### src/rtl/encrypt_round_pipe.sv
// encrypt_round_pipe: one AES forward round (SubBytes, ShiftRows,
// MixColumns, AddRoundKey) followed by a globally stalled register pipe.
module encrypt_round_pipe #(
  parameter int DATA_WIDTH  = 128,
  parameter int PIPE_STAGES = 2,
  parameter int TAG_WIDTH   = 4
) (
  input  logic                  clk,
  input  logic                  rst,
  input  logic                  in_valid,
  output logic                  in_ready,
  input  logic                  in_final,
  input  logic                  keyLen,
  input  logic [TAG_WIDTH-1:0]  in_tag,
  input  logic [DATA_WIDTH-1:0] state_in,
  input  logic [DATA_WIDTH-1:0] prev_key,
  input  logic [DATA_WIDTH-1:0] key_in,
  output logic                  out_valid,
  input  logic                  out_ready,
  output logic [DATA_WIDTH-1:0] state_out,
  output logic [TAG_WIDTH-1:0]  out_tag,
  output logic                  busy
);

  if (DATA_WIDTH != 128) begin : g_bad_width
    $error("DATA_WIDTH must be 128");
  end
  if (PIPE_STAGES < 1 || PIPE_STAGES > 4) begin : g_bad_stages
    $error("PIPE_STAGES must be 1..4");
  end

  localparam int CW = $clog2(PIPE_STAGES + 1);
  localparam int L  = PIPE_STAGES - 1;

  // Byte x lives at bits {~x,3'b000} +: 8 (entry 0x00 is the MSB byte).
  localparam logic [2047:0] SBOX = {
    128'h637c777bf26b6fc53001672bfed7ab76,
    128'hca82c97dfa5947f0add4a2af9ca472c0,
    128'hb7fd9326363ff7cc34a5e5f171d83115,
    128'h04c723c31896059a071280e2eb27b275,
    128'h09832c1a1b6e5aa0523bd6b329e32f84,
    128'h53d100ed20fcb15b6acbbe394a4c58cf,
    128'hd0efaafb434d338545f9027f503c9fa8,
    128'h51a3408f929d38f5bcb6da2110fff3d2,
    128'hcd0c13ec5f974417c4a77e3d645d1973,
    128'h60814fdc222a908846eeb814de5e0bdb,
    128'he0323a0a4906245cc2d3ac629195e479,
    128'he7c8376d8dd54ea96c56f4ea657aae08,
    128'hba78252e1ca6b4c6e8dd741f4bbd8b8a,
    128'h703eb5664803f60e613557b986c11d9e,
    128'he1f8981169d98e949b1e87e9ce5528df,
    128'h8ca1890dbfe6426841992d0fb054bb16
  };

  function automatic logic [7:0] sbox(input logic [7:0] x);
    return SBOX[{~x, 3'b000} +: 8];
  endfunction

  function automatic logic [7:0] xt(input logic [7:0] b);
    return {b[6:0], 1'b0} ^ (b[7] ? 8'h1b : 8'h00);
  endfunction

  function automatic logic [127:0] aes_round(
    input logic [127:0] st,
    input logic         fin,
    input logic [127:0] key
  );
    logic [7:0]   s [16];
    logic [7:0]   t [16];
    logic [7:0]   a0, a1, a2, a3;
    logic [127:0] r;
    r = '0;
    for (int i = 0; i < 16; i++)
      s[i] = sbox(st[127-8*i -: 8]);
    // Byte index is row + 4*col; row r rotates left by r.
    for (int c = 0; c < 4; c++)
      for (int rw = 0; rw < 4; rw++)
        t[rw+4*c] = s[rw+4*((c+rw)%4)];
    for (int c = 0; c < 4; c++) begin
      a0 = t[4*c];
      a1 = t[4*c+1];
      a2 = t[4*c+2];
      a3 = t[4*c+3];
      if (fin)
        r[127-32*c -: 32] = {a0, a1, a2, a3};
      else
        r[127-32*c -: 32] = {
          xt(a0) ^ xt(a1) ^ a1 ^ a2 ^ a3,
          a0 ^ xt(a1) ^ xt(a2) ^ a2 ^ a3,
          a0 ^ a1 ^ xt(a2) ^ xt(a3) ^ a3,
          xt(a0) ^ a0 ^ a1 ^ a2 ^ xt(a3)
        };
    end
    return r ^ key;
  endfunction

  logic                  vld_q [PIPE_STAGES];
  logic                  vld_d [PIPE_STAGES];
  logic [DATA_WIDTH-1:0] dat_q [PIPE_STAGES];
  logic [DATA_WIDTH-1:0] dat_d [PIPE_STAGES];
  logic [TAG_WIDTH-1:0]  tag_q [PIPE_STAGES];
  logic [TAG_WIDTH-1:0]  tag_d [PIPE_STAGES];
  logic [CW-1:0]         cnt_q;
  logic [CW-1:0]         cnt_d;
  logic                  stall;
  logic                  acc;
  logic                  cons;

  assign out_valid = vld_q[L];
  assign state_out = dat_q[L];
  assign out_tag   = tag_q[L];
  assign stall     = out_valid && !out_ready;
  assign in_ready  = !stall;
  assign acc       = in_valid && in_ready;
  assign cons      = out_valid && out_ready;
  assign busy      = (cnt_q != '0);

  always_comb begin
    for (int i = 0; i < PIPE_STAGES; i++) begin
      vld_d[i] = vld_q[i];
      dat_d[i] = dat_q[i];
      tag_d[i] = tag_q[i];
    end
    cnt_d = cnt_q;
    if (!stall) begin
      vld_d[0] = acc;
      dat_d[0] = aes_round(state_in, in_final,
                           keyLen ? prev_key : key_in);
      tag_d[0] = in_tag;
      for (int i = 1; i < PIPE_STAGES; i++) begin
        vld_d[i] = vld_q[i-1];
        dat_d[i] = dat_q[i-1];
        tag_d[i] = tag_q[i-1];
      end
    end
    case ({acc, cons})
      2'b10:   cnt_d = cnt_q + CW'(1);
      2'b01:   cnt_d = cnt_q - CW'(1);
      default: cnt_d = cnt_q;
    endcase
  end

  always_ff @(posedge clk or posedge rst) begin
    if (rst) begin
      for (int i = 0; i < PIPE_STAGES; i++) begin
        vld_q[i] <= 1'b0;
        dat_q[i] <= '0;
        tag_q[i] <= '0;
      end
      cnt_q <= '0;
    end else begin
      for (int i = 0; i < PIPE_STAGES; i++) begin
        vld_q[i] <= vld_d[i];
        dat_q[i] <= dat_d[i];
        tag_q[i] <= tag_d[i];
      end
      cnt_q <= cnt_d;
    end
  end

endmodule

### config.mk
export PLATFORM = ihp-sg13g2
export DESIGN_NAME = encrypt_round_pipe
export DESIGN_NICKNAME = d
export VERILOG_FILES = /design/src/rtl/encrypt_round_pipe.sv
export SDC_FILE = /design/constraint.sdc
export NUM_CORES = 2
export LEC_CHECK = 0
export BUFFER_PORTS_ARGS = -buffer_cell sg13g2_buf_4
export CORE_MARGIN = 20
export CORE_UTILIZATION = 55
export DETAILED_ROUTE_END_ITERATION = 7
export GPL_TIMING_DRIVEN = 0
export MAX_ROUTING_LAYER = Metal4
export PLACE_DENSITY = 0.78
export SLEW_MARGIN = 10
export SYNTH_ARGS = -nofsm -noshare
export SYNTH_HDL_FRONTEND = slang
export SYNTH_SLANG_ARGS = --single-unit
### constraint.sdc
create_clock -name clk -period 6 [get_ports clk]
set_clock_uncertainty 0.1 [all_clocks]
set_input_delay 0.6 -clock clk [delete_from_list [all_inputs] [get_ports clk]]
set_output_delay 0.6 -clock clk [all_outputs]
set_load 0.005 [all_outputs]
==> impl_metrics.yaml <==
sta:
  tightest_slew_ps: 981
  drv_fanout: 0
  finalHoldViolCount: 0
  maxSlewViolCount: 0
  fmax_mhz: 205
  setup-violations-final: 0
  fin_crit_ps: 4890
  hold_ws_ps: 176
  relSlewSlack_pct: 60.9
  rsz0062_at_grt: "false"
  finalCritPeriodShare_pct: 81.5
  fin_ws_ps: 1110
cells_and_area:
  syn2layout_area_growth_pct: 12.0
  fill_cells: 14888
  final_nets: 14930
  drive_gt1_share_pct: 16.2
critical_path:
  timing.rr.start: "out_valid"
  cpMostUsedCell: "buf_1"
  critPathBufInv: 7
  critical_path_class: "in -> reg"
  crit_start: "keyLen"
  crit_arrival_ps: 4970
  crit_required_ps: 6080
  path_cells: "buf_1 > buf_2 > buf_1 > buf_1 > buf_1 > buf_2 > buf_1 > nor2b_1 > a21oi_1 > nor2_1 > a221oi_1 > nand3b_1"
  startpoint_type: "input pin"
  crit_slowest_cell: "buf_1"
  worstPathMaxFanout: 8
  cpPeakStageDelay_ps: 780
  crit_family: "buffers and inverters"
  cp-end-kind: "flop"
clock_network:
  cts_tree: "done"
  postCtsHoldBufs: 0
  htree_levels: 3
  clk_latency_ps: 330
  cts_setup_buffers: 0
  cts.repair.resized: 0
  clock-sinks: 268
  cts_root_buf: "buf_16"
  clkTransAtPathRegs_ps: 30
  clockBufferDepth: 3
  cts_buffers: 43
grt:
  overflow: 0
  grt_max_degree: 9
  grt_pass1_wl_mm: 963
  first_global_vias: 110756
  grt_usage_pct: 37.3
  antenna_found_initial: 1
synth:
  synth_area_um2: 148000
  synthMuxAreaShare_pct: 4.79
  synthMostInstantiatedCell: "o21ai_1"
  yosysTopAreaCell: "o21ai_1"
  yosysSeqAreaShare_pct: 8.87
  yosys.area.top_type_share_pct: 11.5
  synth_ff_type: "dfrbpq_1"
  synth.avg_cell_area_um2: 11.6
  synth_comb_area_leader: "compound AO/OA/AOI/OAI gates"
  synth_cells: 12749
  synthTopCellsByArea: "o21ai_1 11%, dfrbpq_1 8.9%, buf_8 7.9%"
  synth_cell_types: 40
  synthXorXnorAreaFrac_pct: 6.28
  syn-num-nets: 13143
  yosys_warnings: 1
  ys_ff_latch: 268
  synth_compound_area_share_pct: 32.0
  yosys.area_share.simple_pct: 26.0
  synth_common_cells: "1873 x o21ai_1, 1230 x a21oi_1, 891 x nand2_1"
die:
  tap_cells: 0
  die_height_um: 559
  die_w_um: 559
  rows: 136
  core_um2: 266000
  initial_core_util_pct: 55.6
  io-pin-count: 529
  die-area_um2: 312000
min_path:
  hold_path.class: "reg -> reg"
  holdCritStartpoint: "cnt_q[1]"
route:
  routed_via_density: 8.57
  drc: 3186
  antenna_left: 0
  wire_per_inst_um: 48.2
  dr_total_vias: 124697
  wl_mm: 701
  drtIter0Drc: 32665
  drt_pass1_iterations: 8
run_status:
  violations: "design-rule violations"
  status: "complete, but fails checks"
pwr:
  power.density_nw_per_um2: 81.2
  leakage_uw: 7.46
  peakVddDrop_mv: 10.2
run:
  max_cap_viol_count: 0
place:
  gp_congestion: 0.946
  port_buffers: 406
  preCtsSetupSlack_ps: 950
  dpl.hpwl_mm: 547
## metrics by stage
stage          utilization [%]  instance area, um^2  cells  TNS (ps)  total power (uW)
6_report                  62.3               166000  14543         0             13500
5_1_grt                   62.3               166000  14543         0             13700
4_1_cts                   62.3               166000  14542         0             12900
3_5_place_dp              61.4               164000  14491         0             11000
3_3_place_gp              57.8               154000  13155   -427550             10700
2_1_floorplan                -               148000  12749         0              8170
## power breakdown
| part | internal, uW | total, uW | switching (uW) |
|---|---|---|---|
| combinational | 3240 | 7720 | 4480 |
| sequential | 3420 | 3880 | 453 |
| clock | 1200 | 1870 | 669 |
| total | 7860 | 13500 | 5600 |
## worst paths after layout
check | end | slack, ps | cells past startpoint
setup reg to reg | dat_q[143] | 3020 | 12
hold / removal | cnt_q[1] | 180 | 1
min in group asynchronous | state_out[25] | 900 | 3
max in group asynchronous | dat_q[245] | 3380 | 8
hold reg to reg | cnt_q[1] | 180 | 1
setup / recovery | dat_q[195] | 1110 | 12
## flip-flops by register name, indices dropped and copies added (netlist names)
name       count
vld_q          1
out_valid      1
out_tag        4
state_out    128
cnt_q          2
tag_q          4
dat_q        128
## placed cells by master (no fill, tap or decap), drive strengths merged, types with 180 or more instances in the layout
master	instances
a21oi	1236
nand3	456
nor2	907
a22oi	589
inv	180
o21ai	1873
a21o	297
nor2b	390
xnor2	450
nand2b	446
dfrbpq	268
xor2	191
nor3	312
and2	236
or2	199
nand2	919
a221oi	615
buf	4091
mux2	364
## cell type report
type	count	area, um^2	area share [%]
Antenna cell	1	5.44	0.00328
Buffer	2299	31700	19.1
Clock buffer	50	2250	1.35
Clock inverter	1	5.44	0.00328
Inverter	179	1090	0.659
Multi-Input combinational cell	10003	102000	61.6
Sequential cell	268	13100	7.91
Timing Repair Buffer	1742	15600	9.39
## routing by layer
layer   GRT usage [%]  vias to the layer above  wire, um
Metal1              -                    48394         -
Metal2           56.1                    54673    226000
Metal3           44.4                    21630    309000
Metal4           9.78                        0    166000
Metal5              -                        -         0
## logic make-up after synthesis
group / after synthesis
buffers and inverters: 2478
xor gates and xnor gates: 641
DFF: 268
AOI/OAI and AO/OA: 4610
muxes: 377
and+or+nand+nor: 4375
Power figures use the tool's default switching activity.
